This design was run with a modified .lib file in place of the original IHP SG13G2 PDK's. Gate delays, capacitances and power were changed (see the excerpt below), so these are not the results of the original IHP SG13G2. The PDK's .lef, .gds and wire RC files are unchanged.

File: src/rtl/pipe_register_chain.sv
// WIDTH-bit, DEPTH-stage valid/ready register pipeline built from 2-entry skid stages.
// Define PIPE_REG_CHAIN_OCCUPANCY_EN to add a registered occupancy count output.
module pipe_register_chain #(
    parameter int unsigned WIDTH = 8,
    parameter int unsigned DEPTH = 2
) (
    input  logic                         clk,
    input  logic                         rst_n,
    input  logic                         flush,
    input  logic                         in_valid,
    output logic                         in_ready,
    input  logic [WIDTH-1:0]             in_data,
    output logic                         out_valid,
    input  logic                         out_ready,
    output logic [WIDTH-1:0]             out_data
`ifdef PIPE_REG_CHAIN_OCCUPANCY_EN
    ,
    output logic [$clog2(2*DEPTH+1)-1:0] occupancy
`endif
);

    logic [DEPTH-1:0] mv_q, mv_d, sv_q, sv_d;
    logic [WIDTH-1:0] md_q [DEPTH];
    logic [WIDTH-1:0] md_d [DEPTH];
    logic [WIDTH-1:0] sd_q [DEPTH];
    logic [WIDTH-1:0] sd_d [DEPTH];

    logic [DEPTH-1:0] up_valid, dn_ready;
    logic [WIDTH-1:0] up_data [DEPTH];

    // Each stage's ready comes only from its own skid flag, so no comb path spans stages.
    always_comb begin
        up_valid[0] = in_valid;
        up_data[0]  = in_data;
        for (int k = 1; k < int'(DEPTH); k++) begin
            up_valid[k] = mv_q[k-1];
            up_data[k]  = md_q[k-1];
        end
        for (int k = 0; k < int'(DEPTH) - 1; k++) begin
            dn_ready[k] = !sv_q[k+1];
        end
        dn_ready[DEPTH-1] = out_ready;
    end

    always_comb begin
        mv_d = mv_q;
        sv_d = sv_q;
        md_d = md_q;
        sd_d = sd_q;
        for (int k = 0; k < int'(DEPTH); k++) begin
            if (flush) begin
                mv_d[k] = 1'b0;
                sv_d[k] = 1'b0;
            end else if (dn_ready[k] || !mv_q[k]) begin
                if (sv_q[k]) begin
                    mv_d[k] = 1'b1;
                    md_d[k] = sd_q[k];
                end else if (up_valid[k]) begin
                    mv_d[k] = 1'b1;
                    md_d[k] = up_data[k];
                end else begin
                    mv_d[k] = 1'b0;
                end
                sv_d[k] = 1'b0;
            end else if (up_valid[k] && !sv_q[k]) begin
                // Head is stalled: park the incoming beat in the skid slot.
                sv_d[k] = 1'b1;
                sd_d[k] = up_data[k];
            end
        end
    end

    always_ff @(posedge clk or negedge rst_n) begin
        if (!rst_n) begin
            mv_q <= '0;
            sv_q <= '0;
            for (int k = 0; k < int'(DEPTH); k++) begin
                md_q[k] <= '0;
                sd_q[k] <= '0;
            end
        end else begin
            mv_q <= mv_d;
            sv_q <= sv_d;
            md_q <= md_d;
            sd_q <= sd_d;
        end
    end

    assign in_ready  = !sv_q[0] && !flush;
    assign out_valid = mv_q[DEPTH-1];
    assign out_data  = md_q[DEPTH-1];

`ifdef PIPE_REG_CHAIN_OCCUPANCY_EN
    localparam int unsigned OccW = $clog2(2*DEPTH+1);

    logic            in_fire, out_fire;
    logic [OccW-1:0] occ_q, occ_d;

    assign in_fire  = in_valid && in_ready;
    assign out_fire = out_valid && out_ready;

    always_comb begin
        occ_d = occ_q;
        if (flush) begin
            occ_d = '0;
        end else if (in_fire && !out_fire) begin
            occ_d = occ_q + 1'b1;
        end else if (!in_fire && out_fire) begin
            occ_d = occ_q - 1'b1;
        end
    end

    always_ff @(posedge clk or negedge rst_n) begin
        if (!rst_n) begin
            occ_q <= '0;
        end else begin
            occ_q <= occ_d;
        end
    end

    assign occupancy = occ_q;
`endif

endmodule

File: config.mk
export PLATFORM = ihp-sg13g2
export DESIGN_NAME = pipe_register_chain
export DESIGN_NICKNAME = d
export VERILOG_FILES = /design/src/rtl/pipe_register_chain.sv
export SDC_FILE = /design/constraint.sdc
export NUM_CORES = 1
export LEC_CHECK = 0
export ABC_CLOCK_PERIOD_IN_PS = 1420
export BUFFER_PORTS_ARGS = -buffer_cell sg13g2_buf_2
export CAP_MARGIN = 10
export CORE_ASPECT_RATIO = 0.6
export CORE_UTILIZATION = 40
export DETAILED_ROUTE_END_ITERATION = 10
export LIB_FILES = /design/modified/sg13g2_stdcell_typ_1p20V_25C.lib
export PLACE_DENSITY = 0.7
export SLEW_MARGIN = 20
export SYNTH_ARGS = -nofsm -noshare
export SYNTH_HDL_FRONTEND = slang
export SYNTH_SLANG_ARGS = --single-unit
File: constraint.sdc
create_clock -name clk -period 1.42 [get_ports clk]
set_input_delay 0.071 -clock clk [delete_from_list [all_inputs] [get_ports clk]]
set_output_delay 0.071 -clock clk [all_outputs]
set_load 0.005 [all_outputs]
File: ihp-sg13g2_excerpts/config.mk
# From ihp-sg13g2/config.mk (excerpt)
# The design's config.mk overrides what is set with ?=.
export DONT_USE_CELLS += \
sg13g2_lgcp_1 \
sg13g2_sighold \
sg13g2_slgcp_1 \
sg13g2_dfrbp_2
export IO_PLACER_V ?= Metal2
export IO_PLACER_H ?= Metal3
export MIN_ROUTING_LAYER    ?= Metal2
export MAX_ROUTING_LAYER    ?= Metal5
File: ihp-sg13g2_excerpts/tech.lef
# From ihp-sg13g2/lef/sg13g2_tech.lef (excerpt)
LAYER Metal1
  TYPE ROUTING ;
  DIRECTION HORIZONTAL ;
  PITCH 0.42 ;
  WIDTH 0.16 ;
END Metal1
LAYER Metal2
  TYPE ROUTING ;
  DIRECTION VERTICAL ;
  PITCH 0.48 ;
  WIDTH 0.20 ;
END Metal2
LAYER Metal3
  TYPE ROUTING ;
  DIRECTION HORIZONTAL ;
  PITCH 0.42 ;
  WIDTH 0.20 ;
END Metal3
LAYER Metal4
  TYPE ROUTING ;
  DIRECTION VERTICAL ;
  PITCH 0.48 ;
  WIDTH 0.20 ;
END Metal4
LAYER Metal5
  TYPE ROUTING ;
  DIRECTION HORIZONTAL ;
  PITCH 0.42 ;
  WIDTH 0.20 ;
END Metal5
# From ihp-sg13g2/lef/sg13g2_stdcell.lef (excerpt)
SITE CoreSite
  CLASS CORE ;
  SIZE 0.48 BY 3.78 ;
END CoreSite
File: ihp-sg13g2_excerpts/setRC.tcl
# From ihp-sg13g2/setRC.tcl (excerpt)
# Resistance in kohm and capacitance in pF, per um of wire. Final timing uses extracted values instead.
set_layer_rc -layer Metal2 -resistance 2.53519E-03 -capacitance 1.69121E-04
set_layer_rc -layer Metal3 -resistance 1.54329E-03 -capacitance 1.82832E-04
set_layer_rc -layer Metal4 -resistance 6.31424E-04 -capacitance 1.66454E-04
set_layer_rc -layer Metal5 -resistance 6.84051E-04 -capacitance 8.57431E-05
set_wire_rc -signal -resistance 2.07259E-03 -capacitance 1.73072E-04
set_wire_rc -clock -resistance 2.48603E-03 -capacitance 1.44812E-04
File: ihp-sg13g2_excerpts/modified/cells.lib
/* modified .lib (not the original values) */
/* Excerpt of the modified library that the flow read. It holds, for a selection of cell families,
   the type with the most total area after synthesis of run 1. It also covers part of the worst
   setup path after synthesis of run 1. Some of that path's arcs have their delay table, with only
   the index points near the path's slews and loads. Of an arc's conditions, only those that set its
   delay on the path are kept. Further tables are examples, with their first few index points only.
   Other cells, attributes and tables are omitted. */
/* /design/modified/sg13g2_stdcell_typ_1p20V_25C.lib (modified) */
library (sg13g2_stdcell_typ_1p20V_25C) {
  delay_model : table_lookup;
  capacitive_load_unit (1,pf);
  leakage_power_unit : "1pW";
  time_unit : "1ns";
  voltage_unit : "1V";
  nom_voltage : 1.2;
  power_lut_template (POWER_7x7ds1) {
    variable_1 : input_transition_time;
    variable_2 : total_output_net_capacitance;
  }
  lu_table_template (TIMING_DELAY_7x7ds1) {
    variable_1 : input_net_transition;
    variable_2 : total_output_net_capacitance;
  }
  power_lut_template (passive_POWER_7x1ds1) {
    variable_1 : input_transition_time;
  }
  cell (sg13g2_a21oi_1) {
    area : 9.072;
    cell_leakage_power : 303.364;
    pin (Y) {
      direction : "output";
      function : "!((A1*A2)+B1)";
      timing () {
        related_pin : "A1";
        timing_sense : negative_unate;
        timing_type : combinational;
        cell_rise (TIMING_DELAY_7x7ds1) {
          index_1 ("0.0186, 0.0966");
          index_2 ("0.001, 0.0234, 0.039");
          values ( \
            "0.041281, 0.157259, 0.236488", \
            "0.0639301, 0.185823, 0.265425" \
          );
        }
      }
    }
    pin (A1) {
      direction : "input";
      capacitance : 0.00310434;
    }
    pin (A2) {
      direction : "input";
      capacitance : 0.00314097;
    }
    pin (B1) {
      direction : "input";
      capacitance : 0.00296464;
    }
  }
  cell (sg13g2_and3_1) {
    area : 12.7008;
    cell_leakage_power : 209.727;
    pin (X) {
      direction : "output";
      function : "(A*B*C)";
      timing () {
        related_pin : "A";
        timing_sense : positive_unate;
        timing_type : combinational;
        cell_rise (TIMING_DELAY_7x7ds1) {
          index_1 ("0.0186, 0.0966, 0.174");
          index_2 ("0.001, 0.0234, 0.039");
          values ( \
            "0.0773143, 0.142337, 0.180145", \
            "0.104662, 0.170123, 0.208179", \
            "0.12457, 0.191352, 0.229426" \
          );
        }
      }
    }
    pin (A) {
      direction : "input";
      capacitance : 0.00284001;
    }
    pin (B) {
      direction : "input";
      capacitance : 0.00281614;
    }
    pin (C) {
      direction : "input";
      capacitance : 0.00282518;
    }
  }
  cell (sg13g2_buf_1) {
    area : 7.2576;
    cell_leakage_power : 195.261;
    pin (X) {
      direction : "output";
      function : "A";
      internal_power () {
        related_pin : "A";
        rise_power (POWER_7x7ds1) {
          index_1 ("0.0186, 0.0966");
          index_2 ("0.001, 0.0234, 0.039");
          values ( \
            "0.00462868, 0.00496078, 0.00495225", \
            "0.00440887, 0.00468108, 0.00474329" \
          );
        }
      }
    }
    pin (A) {
      direction : "input";
      capacitance : 0.00187861;
    }
  }
  cell (sg13g2_buf_16) {
    area : 45.36;
    pin (X) {
      direction : "output";
      function : "A";
      timing () {
        related_pin : "A";
        timing_sense : positive_unate;
        timing_type : combinational;
        cell_fall (TIMING_DELAY_7x7ds1) {
          index_1 ("0.0186, 0.0966, 0.174");
          index_2 ("0.001, 0.3744");
          values ( \
            "0.0782724, 0.160654", \
            "0.124195, 0.208181", \
            "0.154685, 0.241204" \
          );
        }
      }
    }
    pin (A) {
      direction : "input";
      capacitance : 0.0141514;
    }
  }
  cell (sg13g2_dfrbpq_1) {
    area : 48.9888;
    cell_leakage_power : 816.826;
    pin (Q) {
      direction : "output";
      function : "IQ";
      timing () {
        related_pin : "CLK";
        timing_sense : non_unate;
        timing_type : rising_edge;
        cell_fall (TIMING_DELAY_7x7ds1) {
          index_1 ("0.0186, 0.0966, 0.174");
          index_2 ("0.001, 0.0234");
          values ( \
            "0.117257, 0.15893", \
            "0.145839, 0.187608", \
            "0.165055, 0.206801" \
          );
        }
      }
    }
    pin (CLK) {
      direction : "input";
      capacitance : 0.00307434;
      internal_power () {
        rise_power (passive_POWER_7x1ds1) {
          index_1 ("0.0186, 0.0966");
          values ( \
            "0.0131457, 0.012686" \
          );
        }
      }
    }
    pin (D) {
      direction : "input";
      capacitance : 0.00157578;
    }
    pin (RESET_B) {
      direction : "input";
      capacitance : 0.00564619;
    }
    ff (IQ,IQN) {
      clear : "RESET_B'";
      clocked_on : "CLK";
      next_state : "D";
    }
  }
  cell (sg13g2_inv_1) {
    area : 5.4432;
    cell_leakage_power : 149.948;
    pin (Y) {
      direction : "output";
      function : "!(A)";
      timing () {
        related_pin : "A";
        timing_sense : negative_unate;
        timing_type : combinational;
        cell_rise (TIMING_DELAY_7x7ds1) {
          index_1 ("0.0186, 0.0966, 0.174");
          index_2 ("0.001, 0.0234, 0.039");
          values ( \
            "0.020976, 0.0865948, 0.1307", \
            "0.0406301, 0.129927, 0.175789", \
            "0.0504485, 0.164251, 0.215462" \
          );
        }
      }
    }
    pin (A) {
      direction : "input";
      capacitance : 0.00309685;
    }
  }
  cell (sg13g2_mux2_1) {
    area : 18.144;
    cell_leakage_power : 628.164;
    pin (X) {
      direction : "output";
      function : "(!S*A0)+(S*A1)";
      timing () {
        related_pin : "S";
        timing_sense : negative_unate;
        timing_type : combinational;
        when : "(A0 * !A1)";
        cell_fall (TIMING_DELAY_7x7ds1) {
          index_1 ("0.174, 0.3294, 0.6408");
          index_2 ("0.001, 0.0234");
          values ( \
            "0.253178, 0.33949", \
            "0.293154, 0.37959", \
            "0.351626, 0.438093" \
          );
        }
      }
      internal_power () {
        related_pin : "S";
        rise_power (POWER_7x7ds1) {
          index_1 ("0.0186, 0.0966");
          index_2 ("0.001, 0.0234, 0.039");
          values ( \
            "0.0102568, 0.0106868, 0.0107179", \
            "0.0101535, 0.0105618, 0.0106278" \
          );
        }
      }
    }
    pin (A0) {
      direction : "input";
      capacitance : 0.00300299;
    }
    pin (A1) {
      direction : "input";
      capacitance : 0.00311538;
    }
    pin (S) {
      direction : "input";
      capacitance : 0.00545433;
    }
  }
  cell (sg13g2_nand2b_2) {
    area : 14.5152;
    cell_leakage_power : 299.419;
    pin (Y) {
      direction : "output";
      function : "!(!A_N*B)";
      timing () {
        related_pin : "A_N";
        timing_sense : positive_unate;
        timing_type : combinational;
        cell_rise (TIMING_DELAY_7x7ds1) {
          index_1 ("0.0186, 0.0966, 0.174");
          index_2 ("0.001, 0.0468, 0.078");
          values ( \
            "0.0855545, 0.17165, 0.226509", \
            "0.135216, 0.222103, 0.27699", \
            "0.168767, 0.25708, 0.311757" \
          );
        }
      }
    }
    pin (A_N) {
      direction : "input";
      capacitance : 0.00173775;
    }
    pin (B) {
      direction : "input";
      capacitance : 0.00443637;
    }
  }
  cell (sg13g2_nor3_2) {
    area : 16.3296;
    cell_leakage_power : 334.278;
    pin (Y) {
      direction : "output";
      function : "!(A+B+C)";
    }
    pin (A) {
      direction : "input";
      capacitance : 0.00627806;
    }
    pin (B) {
      direction : "input";
      capacitance : 0.00626946;
    }
    pin (C) {
      direction : "input";
      capacitance : 0.00607332;
    }
  }
  cell (sg13g2_nor4_2) {
    area : 21.7728;
    pin (Y) {
      direction : "output";
      function : "!(A+B+C+D)";
      timing () {
        related_pin : "A";
        timing_sense : negative_unate;
        timing_type : combinational;
        cell_rise (TIMING_DELAY_7x7ds1) {
          index_1 ("0.0186, 0.0966");
          index_2 ("0.001, 0.0468");
          values ( \
            "0.136781, 0.47492", \
            "0.168092, 0.506908" \
          );
        }
      }
    }
    pin (A) {
      direction : "input";
      capacitance : 0.00627718;
    }
    pin (B) {
      direction : "input";
      capacitance : 0.0062317;
    }
    pin (C) {
      direction : "input";
      capacitance : 0.00618255;
    }
    pin (D) {
      direction : "input";
      capacitance : 0.00603203;
    }
  }
}
# results with the modified .lib
# Use of the excerpt's cells after synthesis of run 1
[synth_cell_usage]
columns = ["lib_cell", "count", "area_um2"]
rows = [
  ["dfrbpq_1", 36, 1763.6],
  ["mux2_1", 40, 725.8],
  ["buf_1", 8, 58.1],
  ["buf_16", 1, 45.4],
  ["nor3_2", 2, 32.7],
  ["nor4_2", 1, 21.8],
  ["a21oi_1", 2, 18.1],
  ["nand2b_2", 1, 14.5],
  ["and3_1", 1, 12.7],
  ["inv_1", 1, 5.4],
  ["other types (8)", 19, 281.2],
  ["total", 112, 2979.2],
]

# Cell delays on the worst setup path before layout of run 1
# OpenSTA, ideal clock, no wires.
[synth_launch]
kind = "register to register"
launch_clk_at_ns = 0.0000
[synth_path_arcs]
columns = ["lib_cell", "arc", "edge_in_out", "in_slew_ns", "load_pF", "arc_delay_ns", "out_arrival_ns"]
rows = [
  ["dfrbpq_1", "CLK -> Q", "rise -> fall", 0.0000, 0.0201, 0.1460, 0.1460],
  ["buf_16", "A -> X", "fall -> fall", 0.0526, 0.0518, 0.1096, 0.2556],
  ["nor4_2", "A -> Y", "fall -> rise", 0.0331, 0.0440, 0.4604, 0.7160],
  ["mux2_1", "S -> X", "rise -> fall", 0.5179, 0.0016, 0.3308, 1.0468],
]
[synth_capture]
arrival_time_ns = 1.0468
required_ns = 1.3233
setup_slack_ns = 0.2765

# results with the modified .lib
==> metrics.md, run 1 <==
| Metric | Value |
|---|---|
| Overflow after GRT | 0 |
| Crit-path slowest cell | dlygate4sd3_1 |
| Vias in the first global route | roughly 1,100 |
| CTS tree | built |
| Min-Delay Path Depth | 2 |
| PortBufs | 22 |
| Cell with the most instances after synthesis | mux2_1 |
| Total Die Area | approximately 15,000 sq um |
| Cell count after synthesis | between 100 and 150 |
| Clock root buffer master | buf_4 |
| Crit path kind | in2reg |
| Pin count of the biggest net entering global routing | 9 |
| Mapped Nets | ~130 |
| Core Util, Final | 0.474 |
| Fin crit period | ~1.3 ns |
| RSZ-0062 raised after global routing | false |
| RePlAce Congestion | between 0.4 and 0.5 |
| Sw power | about 370 uW |
| Finish-stage setup viols | 0 |
| Mapped cell area | between 2000 and 3000 sq um |
| Num CTS Buffers | 9 |
| DR DRC count | 0 |
| WHS Endpoint | sd_q[12] |
| Post-CTS setup buffers | 0 |
| Final Hold Viols | 0 |
| Register area share after synthesis | 0.592 |
| Worst-path cell chain | dlygate4sd3_1, buf_2, nor4_2, buf_1, mux2_1 |
| Worst-path maximum fanout | 8 |
| N_diodes | 0 |
| Final period utilization | 0.895 |
| Combinational Power Share | 0.091 |
| Worst R2R Start | sv_q[1] |
| Worst hold-check path type | in2reg |
| Initial drt markers | 13 |
| Area delta synth->final | 13.5% |
| First-pass GRT wire length | approximately 7.0 mm |
| Pwr dens | slightly below 800 nW/um^2 |
| Main synth FF type | dfrbpq_1 |
| Max-fanout violation count | 0 |
| Hold_sp | in_data[4] |
| Post-CTS Resized | 0 |
| CP Capture Type | flop |
| Worst-skew pair later-pin latency | roughly 0.29 ns |
| NumNets Final | between 150 and 200 |
| Max Slew Vio Count | 0 |
| DR vias | between 900 and 1,000 |
| Initial antenna violation count | 0 |
| Filler cells | between 300 and 400 |
| Max_slew headroom | 0.833 |
| Wire length on Metal2 | 2.03 mm |
| Core area | between 7000 and 8000 sq um |
| Synthesized area per cell | 26.6 sq um |
| Distinct cells, synth | 18 |
| WL Metal4 | around 2 um |
| CP peak stage delay | about 0.46 ns |
| Routed wire length | between 4 and 5 mm |
| Maximum capacitance violations | 0 |
| Synth area leader | dfrbpq_1 |
| Initial core utilization | 0.418 |
| Share of cells above drive strength 1 | 0.313 |
| Routed vias/inst | slightly above 6 |
| CTS max path bufs | 2 |
| Seq cells post-synth | 36 |
| Row count | 17 |
| Peak Freq | approximately 0.79 GHz |
| Routed Antenna Nets | 0 |
| CP startpoint kind | input pin |
| Sw frac | 0.140 |
| Slew @ Worst Pin | 0.419 ns |
| CTS hold repair buffers | 1 |
| Max VDD drop | 3180 uV |
| R2R Setup Slk | between 0.3 and 0.4 ns |
| Die height | 102 um |
| CTS clk-pin slew, worst paths | around 0.050 ns |
| H-tree levels | 3 |
| Outcome | finished, final reports clean |
| N_taps | 0 |
| Worst-case reg-to-reg path depth | 3 |
| Setup_tns | 0 ns |
| CP Launch Point | flush |
| Reg power frac | 0.720 |
| Initial DRT Pass Iterations | 4 |
| Clock Sinks | 36 |
| Overall Global Routing Usage | 0.0446 |
| Worst Path Required | roughly 1.6 ns |
| Num ports | 23 |
| Synth top area cells | dfrbpq_1 59%, mux2_1 24%, mux2_2 5.4% |
| P_int | 2290 uW |
| Top-area cell type share of the netlist area | 0.592 |
| DR WL Metal3 | between 2 and 2.5 mm |
| Worst Path Arrival | ~1.5 ns |
| Clock power share | 0.190 |
| Final clock skew | around 0.0066 ns |
| Synth warn | 1 |
| Synth cell count leaders | 40 x mux2_1, 36 x dfrbpq_1, 8 x buf_1, 8 x mux2_2, 3 x nor2_1 |
| Lkg Pwr | 0.641 uW |
| R2r endpoint | out_data[4] |
| WL/cell | around 29 um |
| DP Wirelength | approximately 3.3 mm |
| Die Wd | approximately 150 um |
## sequential cells by signal (all words and copies together) (netlist names)
register / cells
md_q: 8
sv_q: 2
mv_q: 2
sd_q: 16
out_data: 8
## metal layers
metal	vias to the layer above	global-route usage	share of wire
Metal1	492	-	-
Metal2	414	0.0977	0.47
Metal3	2	0.0820	0.53
Metal4	0	0	0.00047
Metal5	-	0	0
## worst max-delay path, delay by kind of cell
family,cells,cell delay (ns)
buf+inv,3,0.95
mux,1,0.29
simple gates,1,0.16
## layout by cell type (no fill, tap or decap)
master         Yosys  layout
dlygate4sd3_1      0       7
buf_2              1      22
buf_4              0      13
nand2b_2           1       1
nor3_2             2       2
mux2_2             8       8
nor2b_1            1       1
inv_1              1       1
nor3_1             2       2
nand2_1            1       1
nor4_2             1       1
nor2_1             3       3
buf_1              8       8
dfrbpq_1          36      36
and3_1             1       1
and2_1             1       1
a21oi_1            2       2
mux2_1            40      40
## how the worst max path moves through the flow
| stage | end | slack, ns | cells past startpoint |
|---|---|---|---|
| floorplan | sd_q[0] | 0.28 | 3 |
| global placement | sd_q[1] | 0.34 | 5 |
| detailed placement | sd_q[4] | 0.31 | 5 |
| CTS | sd_q[4] | 0.16 | 5 |
| global route | sd_q[4] | 0.12 | 5 |
| finish | sd_q[4] | 0.15 | 5 |
## cell type report
cell class                 instances  area (sq um)  share of cell area
clock buffer                      13           189              0.0558
inverter                           1          5.44             0.00161
multi-input combinational         63          1050               0.311
sequential                        36          1760               0.522
timing repair buffer              37           372               0.110
## logic make-up after synthesis
group	count (synthesis)	share of synthesized area
buf+inv	13	0.0554
mux	48	0.297
flops	36	0.592
simple gates	13	0.0493
compound gates	2	0.00609
## power by group through the flow
stage	sequential [uW]	combinational, uW	clock [uW]
floorplan	1920	174	0
global placement	1940	232	0
detailed placement	1950	239	0
CTS	1920	242	516
global route	1930	272	566
finish	1920	242	505
## through the flow
step	setup WS (ns)	cells	power, uW	instance area [sq um]	hold slack, ns
2_1_floorplan	0.277	112	2090	2980	0.145
3_3_place_gp	0.339	130	2170	3080	0.266
3_5_place_dp	0.313	130	2190	3080	0.268
4_1_cts	0.158	144	2680	3280	0.000917
5_1_grt	0.119	150	2770	3380	0.00290
6_report	0.149	150	2670	3380	0.0187
(Power assumes the default switching activity.)
==> run 2: changes to the inputs <==
--- a/config.mk
+++ b/config.mk
@@ -13,6 +13,7 @@
 export DETAILED_ROUTE_END_ITERATION = 10
 export LIB_FILES = /design/modified/sg13g2_stdcell_typ_1p20V_25C.lib
 export PLACE_DENSITY = 0.7
+export RECOVER_POWER = 25
 export SLEW_MARGIN = 20
 export SYNTH_ARGS = -nofsm -noshare
 export SYNTH_HDL_FRONTEND = slang
==> constraint.sdc (replaced) <==
create_clock -name clk -period 1.42 [get_ports clk]
set_input_delay 0.071 -clock clk [delete_from_list [all_inputs] [get_ports clk]]
set_output_delay 0.071 -clock clk [all_outputs]
set_load 0.1 [all_outputs]
# results with the modified .lib
==> run 2 against run 1 <==
Global-route usage decreased by 0.23 points. Non-clock buffer count decreased by 3. Worst hold slack better by 0.0096 ns. Fmax is 0.84% higher. Cell area is 1.4% lower. Sequential share of layout area increased by 0.74 points. Count of clock-buffer cells in the layout is the same. Largest cell class unchanged. Highest routed layer unchanged.
==> metrics.md, run 2 (synthesis gave the netlist of run 1 again) <==
| Metric | Value |
|---|---|
| Clock root buffer master | buf_4 (unchanged) |
| Fin crit period | 1.26 ns (was 1.27 ns) |
| WL/cell | 29.1 um (was 28.5 um) |
| Wire length on Metal2 | 1.99 mm (was 2.03 mm) |
| Share of cells above drive strength 1 | 0.320 (was 0.313) |
| Worst Path Buf+Inv | 3 (unchanged) |
| Final period utilization | 0.888 (was 0.895) |
| CTS tree | built (unchanged) |
| Core area | 7130 sq um (unchanged) |
| CP startpoint kind | input pin (unchanged) |
| CTS hold repair buffers | 2 (was 1) |
| Max Slew Vio Count | 0 (unchanged) |
| Worst hold-check path type | in2reg (unchanged) |
| RSZ-0062 raised after global routing | false (unchanged) |
| Sw frac | 0.216 (was 0.140) |
| Sw power | 630 uW (was 373 uW) |
| CP Launch Point | flush (unchanged) |
| Total Die Area | 14,900 sq um (unchanged) |
| Pwr dens | 876 nW/um^2 (was 789 nW/um^2) |
| DR DRC count | 0 (unchanged) |
| Most frequent cells in the layout | 40 x mux2_1, 36 x dfrbpq_1, 21 x buf_2 (was 40 x mux2_1, 36 x dfrbpq_1, 22 x buf_2) |
| Worst-path cell chain | dlygate4sd3_1, buf_2, nor4_2, buf_1, mux2_1 (unchanged) |
| Worst Path Arrival | 1.45 ns (was 1.48 ns) |
| Routed vias/inst | 6.35 (was 6.05) |
| DR vias | 933 (was 908) |
| Finish-stage setup viols | 0 (unchanged) |
| R2R Setup Slk | 0.29 ns (was 0.32 ns) |
| Lkg Pwr | 0.644 uW (was 0.641 uW) |
| Vias in the first global route | 1,072 (was 1,073) |
| Num CTS Buffers | 9 (unchanged) |
| Setup_tns | 0 ns (unchanged) |
| Total Power | 2920 uW (was 2670 uW) |
| DP Wirelength | 3.18 mm (was 3.30 mm) |
| Combinational Power Share | 0.168 (was 0.091) |
| Crit path kind | in2reg (unchanged) |
| Routed Antenna Nets | 0 (unchanged) |
| Placement Cell Area | 3080 sq um (about the same) |
| Core Util, Final | 0.468 (was 0.474) |
| DR WL Metal3 | 2.25 mm (about the same) |
| Pin count of the biggest net entering global routing | 9 (unchanged) |
| Worst-case reg-to-reg path depth | 3 (unchanged) |
| Number of flip-flops in the largest register | 16 (unchanged) |
| Worst-path maximum fanout | 8 (unchanged) |
| Initial DRT Pass Iterations | 4 (unchanged) |
| NumNets Final | 158 (was 161) |
| CP top delay family | buffers and inverters (unchanged) |
| Initial drt markers | 47 (was 13) |
| Worst-skew pair later-pin latency | 0.28 ns (was 0.29 ns) |
| Reg power frac | 0.657 (was 0.720) |
| Outcome | finished, final reports clean (unchanged) |
| Max-fanout violation count | 0 (unchanged) |
| Largest Register | sd_q (unchanged) |
| WL Metal4 | 42 um (was 2 um) |
| Peak Freq | 0.793 GHz (was 0.787 GHz) |
| Post-route cell area | 3330 sq um (was 3380 sq um) |
| CTS clk-pin slew, worst paths | 0.05 ns (about the same) |
| Max VDD drop | 9760 uV (was 3180 uV) |
| Final clock skew | 0.00566 ns (was 0.00658 ns) |
| PortBufs | 22 (unchanged) |
| Die Wd | 146 um (unchanged) |
| R2r endpoint | out_data[5] (was out_data[4]) |
| Clock Sinks | 36 (unchanged) |
| Die height | 102 um (unchanged) |
| Row count | 17 (unchanged) |
| Area delta synth->final | 11.9% (was 13.5%) |
| Overall Global Routing Usage | 0.0422 (was 0.0446) |
| Crit-path slowest cell | dlygate4sd3_1 (unchanged) |
| RePlAce Congestion | 0.484 (unchanged) |
| Num ports | 23 (unchanged) |
| Worst R2R Start | sv_q[1] (unchanged) |
| Stages on worst setup path | 5 (unchanged) |
| Routed wire length | 4.28 mm (about the same) |
| H-tree levels | 3 (unchanged) |
| Commonest non-fill, non-tap cell in the layout | mux2_1 (unchanged) |
| Max_slew headroom | 0.820 (was 0.833) |
| Worst Path Required | 1.61 ns (was 1.62 ns) |
| Slew @ Worst Pin | 0.452 ns (was 0.419 ns) |
| N_taps | 0 (unchanged) |
| Initial core utilization | 0.418 (unchanged) |
| CTS max path bufs | 2 (unchanged) |
| N_diodes | 0 (unchanged) |
| Final Hold Viols | 0 (unchanged) |
| Post-CTS Resized | 0 (unchanged) |
| Post-CTS setup buffers | 0 (unchanged) |
| P_int | 2290 uW (about the same) |
| First-pass GRT wire length | 6.75 mm (was 6.98 mm) |
| Maximum capacitance violations | 0 (unchanged) |
| CP peak stage delay | 0.44 ns (was 0.46 ns) |
| Initial antenna violation count | 0 (unchanged) |
| CP Capture Type | flop (unchanged) |
| Overflow after GRT | 0 (unchanged) |
| Clock power share | 0.176 (was 0.190) |
| Crit path capture | sd_q[3] (was sd_q[4]) |
## run 2: changes by cell type in the layout (fill, tap and decap cells not counted)
cell / previous run / this run
buf_1: 8 / 9
nor2_1: 3 / 2
dlygate4sd3_1: 7 / 4
buf_2: 22 / 21
nor2_2: 0 / 1
## run 2: routing by layer
layer	track usage	share of wire	vias up
Metal1	-	-	487
Metal2	0.0912	0.46	437
Metal3	0.0788	0.53	9
Metal4	0	0.0098	0
Metal5	0	0	-
## run 2: final cells by class
type                    count  area [sq um]
inverters                   1          5.44
multi-input cells          63          1050
repair buffers             34           321
fillers                   394          3790
clock buffers              13           189
flip-flops and latches     36          1760
## run 2: worst min path at each step
| stage | from | end | slack [ns] | cells after the start |
|---|---|---|---|---|
| final | in_data[5] | sd_q[13] | 0.03 | 2 |
| after global routing | in_data[4] | sd_q[12] | 0.005 | 2 |
| after CTS | in_data[6] | sd_q[14] | 0.01 | 2 |
| after detailed placement | mv_q[1] | sv_q[1] | 0.28 | 2 |
| after global placement | mv_q[1] | sv_q[1] | 0.27 | 2 |
| after floorplan | rst_n | md_q[10] | 0.14 | 0 |
## run 2: power groups by stage
stage / clock network [uW] / logic, uW / registers (uW)
6_report: 513 / 490 / 1920
5_1_grt: 562 / 513 / 1930
4_1_cts: 522 / 492 / 1920
3_5_place_dp: 0 / 487 / 1950
3_3_place_gp: 0 / 483 / 1940
2_1_floorplan: 0 / 418 / 1930
## run 2: stage by stage
stage	worst slack, ns	instances	hold WS, ns
after detailed placement	0.293	130	0.283
after global placement	0.317	130	0.266
after floorplan	0.0626	112	0.145
final	0.159	147	0.0283
after global routing	0.129	147	0.00498
after CTS	0.170	145	0.0134
==> run 3: changes to the inputs <==
--- a/config.mk
+++ b/config.mk
@@ -8,11 +8,10 @@
 export ABC_CLOCK_PERIOD_IN_PS = 1420
 export BUFFER_PORTS_ARGS = -buffer_cell sg13g2_buf_2
 export CAP_MARGIN = 10
-export CORE_ASPECT_RATIO = 0.6
-export CORE_UTILIZATION = 40
+export CORE_UTILIZATION = 48
 export DETAILED_ROUTE_END_ITERATION = 10
 export LIB_FILES = /design/modified/sg13g2_stdcell_typ_1p20V_25C.lib
-export PLACE_DENSITY = 0.7
+export PLACE_DENSITY = 0.8
 export RECOVER_POWER = 25
 export SLEW_MARGIN = 20
 export SYNTH_ARGS = -nofsm -noshare
# results with the modified .lib
==> run 3 against run 2 <==
Utilization rose by 8.3 points. First-iteration DRC count fell by 68%. Count of clock-buffer cells in the layout did not move. Largest power group unchanged.
==> metrics.md, run 3 (synthesis gave the netlist of run 1 again) <==
| Metric | Value |
|---|---|
| Worst-path cell chain | nor2_1, nor3_2, mux2_1 (was dlygate4sd3_1, buf_2, nor4_2, buf_1, mux2_1) |
| Setup_tns | 0 ns (unchanged) |
| Number of flip-flops in the largest register | 16 (unchanged) |
| Lkg Pwr | 0.458 uW (was 0.644 uW) |
| Pwr dens | 889 nW/um^2 (was 876 nW/um^2) |
| Die height | 114 um (was 102 um) |
| Area delta synth->final | 9.44% (was 11.9%) |
| Largest Register | sd_q (unchanged) |
| Routed vias/inst | 6.18 (was 6.35) |
| Max_slew headroom | 0.829 (was 0.820) |
| Clock root buffer master | buf_4 (unchanged) |
| CP Capture Type | flop (unchanged) |
| Commonest non-fill, non-tap cell in the layout | mux2_1 (unchanged) |
| P_int | 2290 uW (about the same) |
| Row count | 20 (was 17) |
| Core area | 5910 sq um (was 7130 sq um) |
| Sw power | 613 uW (was 630 uW) |
| Worst-skew pair later-pin latency | 0.27 ns (was 0.28 ns) |
| First-pass GRT wire length | 6.09 mm (was 6.75 mm) |
| Post-CTS setup buffers | 0 (unchanged) |
| Worst Path Arrival | 1.25 ns (was 1.45 ns) |
| Outcome | finished, final reports clean (unchanged) |
| Crit path kind | reg2reg (was in2reg) |
| CTS max path bufs | 2 (unchanged) |
| N_taps | 0 (unchanged) |
| Vias in the first global route | 1,010 (was 1,072) |
| Fin Hold WS | 0.0163 ns (was 0.0283 ns) |
| H-tree levels | 3 (unchanged) |
| Num ports | 23 (unchanged) |
| Final period utilization | 0.751 (was 0.888) |
| CTS clk-pin slew, worst paths | 0.05 ns (about the same) |
| Die Wd | 114 um (was 146 um) |
| Filler cells | 304 (was 394) |
| Reg power frac | 0.661 (was 0.657) |
| PortBufs | 22 (unchanged) |
| CTS tree | built (unchanged) |
| Max Slew Vio Count | 0 (unchanged) |
| Sw frac | 0.212 (was 0.216) |
| Worst Path Required | 1.60 ns (was 1.61 ns) |
| DR DRC count | 0 (unchanged) |
| Post-CTS Resized | 0 (unchanged) |
| Clock power share | 0.174 (was 0.176) |
| DR vias | 878 (was 933) |
| Total Die Area | 12,900 sq um (was 14,900 sq um) |
| DP Wirelength | 2.85 mm (was 3.18 mm) |
| RePlAce Congestion | 0.478 (was 0.484) |
| Routed Antenna Nets | 0 (unchanged) |
| CP startpoint kind | flop (was input pin) |
| Share of cells above drive strength 1 | 0.331 (was 0.320) |
| Peak Freq | 0.938 GHz (was 0.793 GHz) |
| Finish-stage setup viols | 0 (unchanged) |
| CTS hold repair buffers | 0 (was 2) |
| Crit-path slowest cell | nor3_2 (was dlygate4sd3_1) |
| N_diodes | 0 (unchanged) |
| Initial antenna violation count | 0 (unchanged) |
| Final Hold Viols | 0 (unchanged) |
| Final clock skew | 0.00291 ns (was 0.00566 ns) |
| Max-fanout violation count | 0 (unchanged) |
| Slew @ Worst Pin | 0.428 ns (was 0.452 ns) |
| WL/cell | 26.0 um (was 29.1 um) |
| Initial core utilization | 0.504 (was 0.418) |
| Initial drt markers | 15 (was 47) |
| CP peak stage delay | 0.38 ns (was 0.44 ns) |
| Combinational Power Share | 0.165 (was 0.168) |
| RSZ-0062 raised after global routing | false (unchanged) |
| Overall Global Routing Usage | 0.0442 (was 0.0422) |
| Fin crit period | 1.07 ns (was 1.26 ns) |
| Overflow after GRT | 0 (unchanged) |
| Num CTS Buffers | 9 (unchanged) |
| Initial DRT Pass Iterations | 4 (unchanged) |
| Worst-path maximum fanout | 8 (unchanged) |
| Pin count of the biggest net entering global routing | 9 (unchanged) |
| Routed wire length | 3.70 mm (was 4.28 mm) |
| NumNets Final | 153 (was 158) |
| Clock Sinks | 36 (unchanged) |
| Most frequent cells in the layout | 40 x mux2_1, 36 x dfrbpq_1, 21 x buf_2 (unchanged) |
| Max VDD drop | 2690 uV (was 9760 uV) |
| Maximum capacitance violations | 0 (unchanged) |
| Worst hold-check path type | in2reg (unchanged) |
[run 3: changes by cell type in the layout (fill, tap and decap cells not counted), sizes merged]
cell         previous run  this run
dlygate4sd3             4         0
buf                    43        42
[run 3: metrics by stage]
stage	std cells	instance area, sq um	total power, uW	worst slack, ns	util
2_1_floorplan	112	2980	2340	0.0626	-
3_3_place_gp	129	3070	2420	0.350	0.520
3_5_place_dp	129	3070	2430	0.305	0.520
4_1_cts	142	3260	2920	0.348	0.552
5_1_grt	142	3260	2990	0.277	0.551
6_report	142	3260	2900	0.354	0.551
[run 3: critical path, delay by kind of cell (launching register included)]
| family | cells | cell delay, ns |
|---|---|---|
| flip-flops | 1 | 0.17 |
| multiplexers | 1 | 0.32 |
| AND/OR/NAND/NOR | 2 | 0.48 |
[run 3: power by group through the flow]
stage | Sequential (uW) | Clock (uW) | Combinational, uW
2_1_floorplan | 1930 | 0 | 418
3_3_place_gp | 1940 | 0 | 479
3_5_place_dp | 1940 | 0 | 484
4_1_cts | 1920 | 518 | 484
5_1_grt | 1930 | 557 | 504
6_report | 1920 | 506 | 478
[run 3: path summary, 6_finish.rpt]
path	start	to	slack [ns]	cells after the start
max in group asynchronous	rst_n	sd_q[0]	0.92	2
worst max register to register	sv_q[1]	out_data[4]	0.35	3
worst min register to register	mv_q[1]	sv_q[1]	0.29	2
worst min-delay path	flush	mv_q[0]	0.02	2
worst max-delay path	sv_q[1]	out_data[4]	0.35	3
min in group asynchronous	rst_n	mv_q[0]	0.12	1
[run 3: layer usage]
layer   GRT usage  vias up  share of wire  routed length (um)
Metal5          0        -              0                   0
Metal3     0.0699        4           0.45                1670
Metal4          0        0         0.0073                  27
Metal1          -      474              -                   -
Metal2      0.112      400           0.54                2000
[run 3: final cells by class]
class | instances | area [sq um] | area share
timing repair buffer | 29 | 249 | 0.0762
clock buffer | 13 | 189 | 0.0579
inverter | 1 | 5.44 | 0.00167
sequential | 36 | 1760 | 0.541
multi-input combinational | 63 | 1050 | 0.323
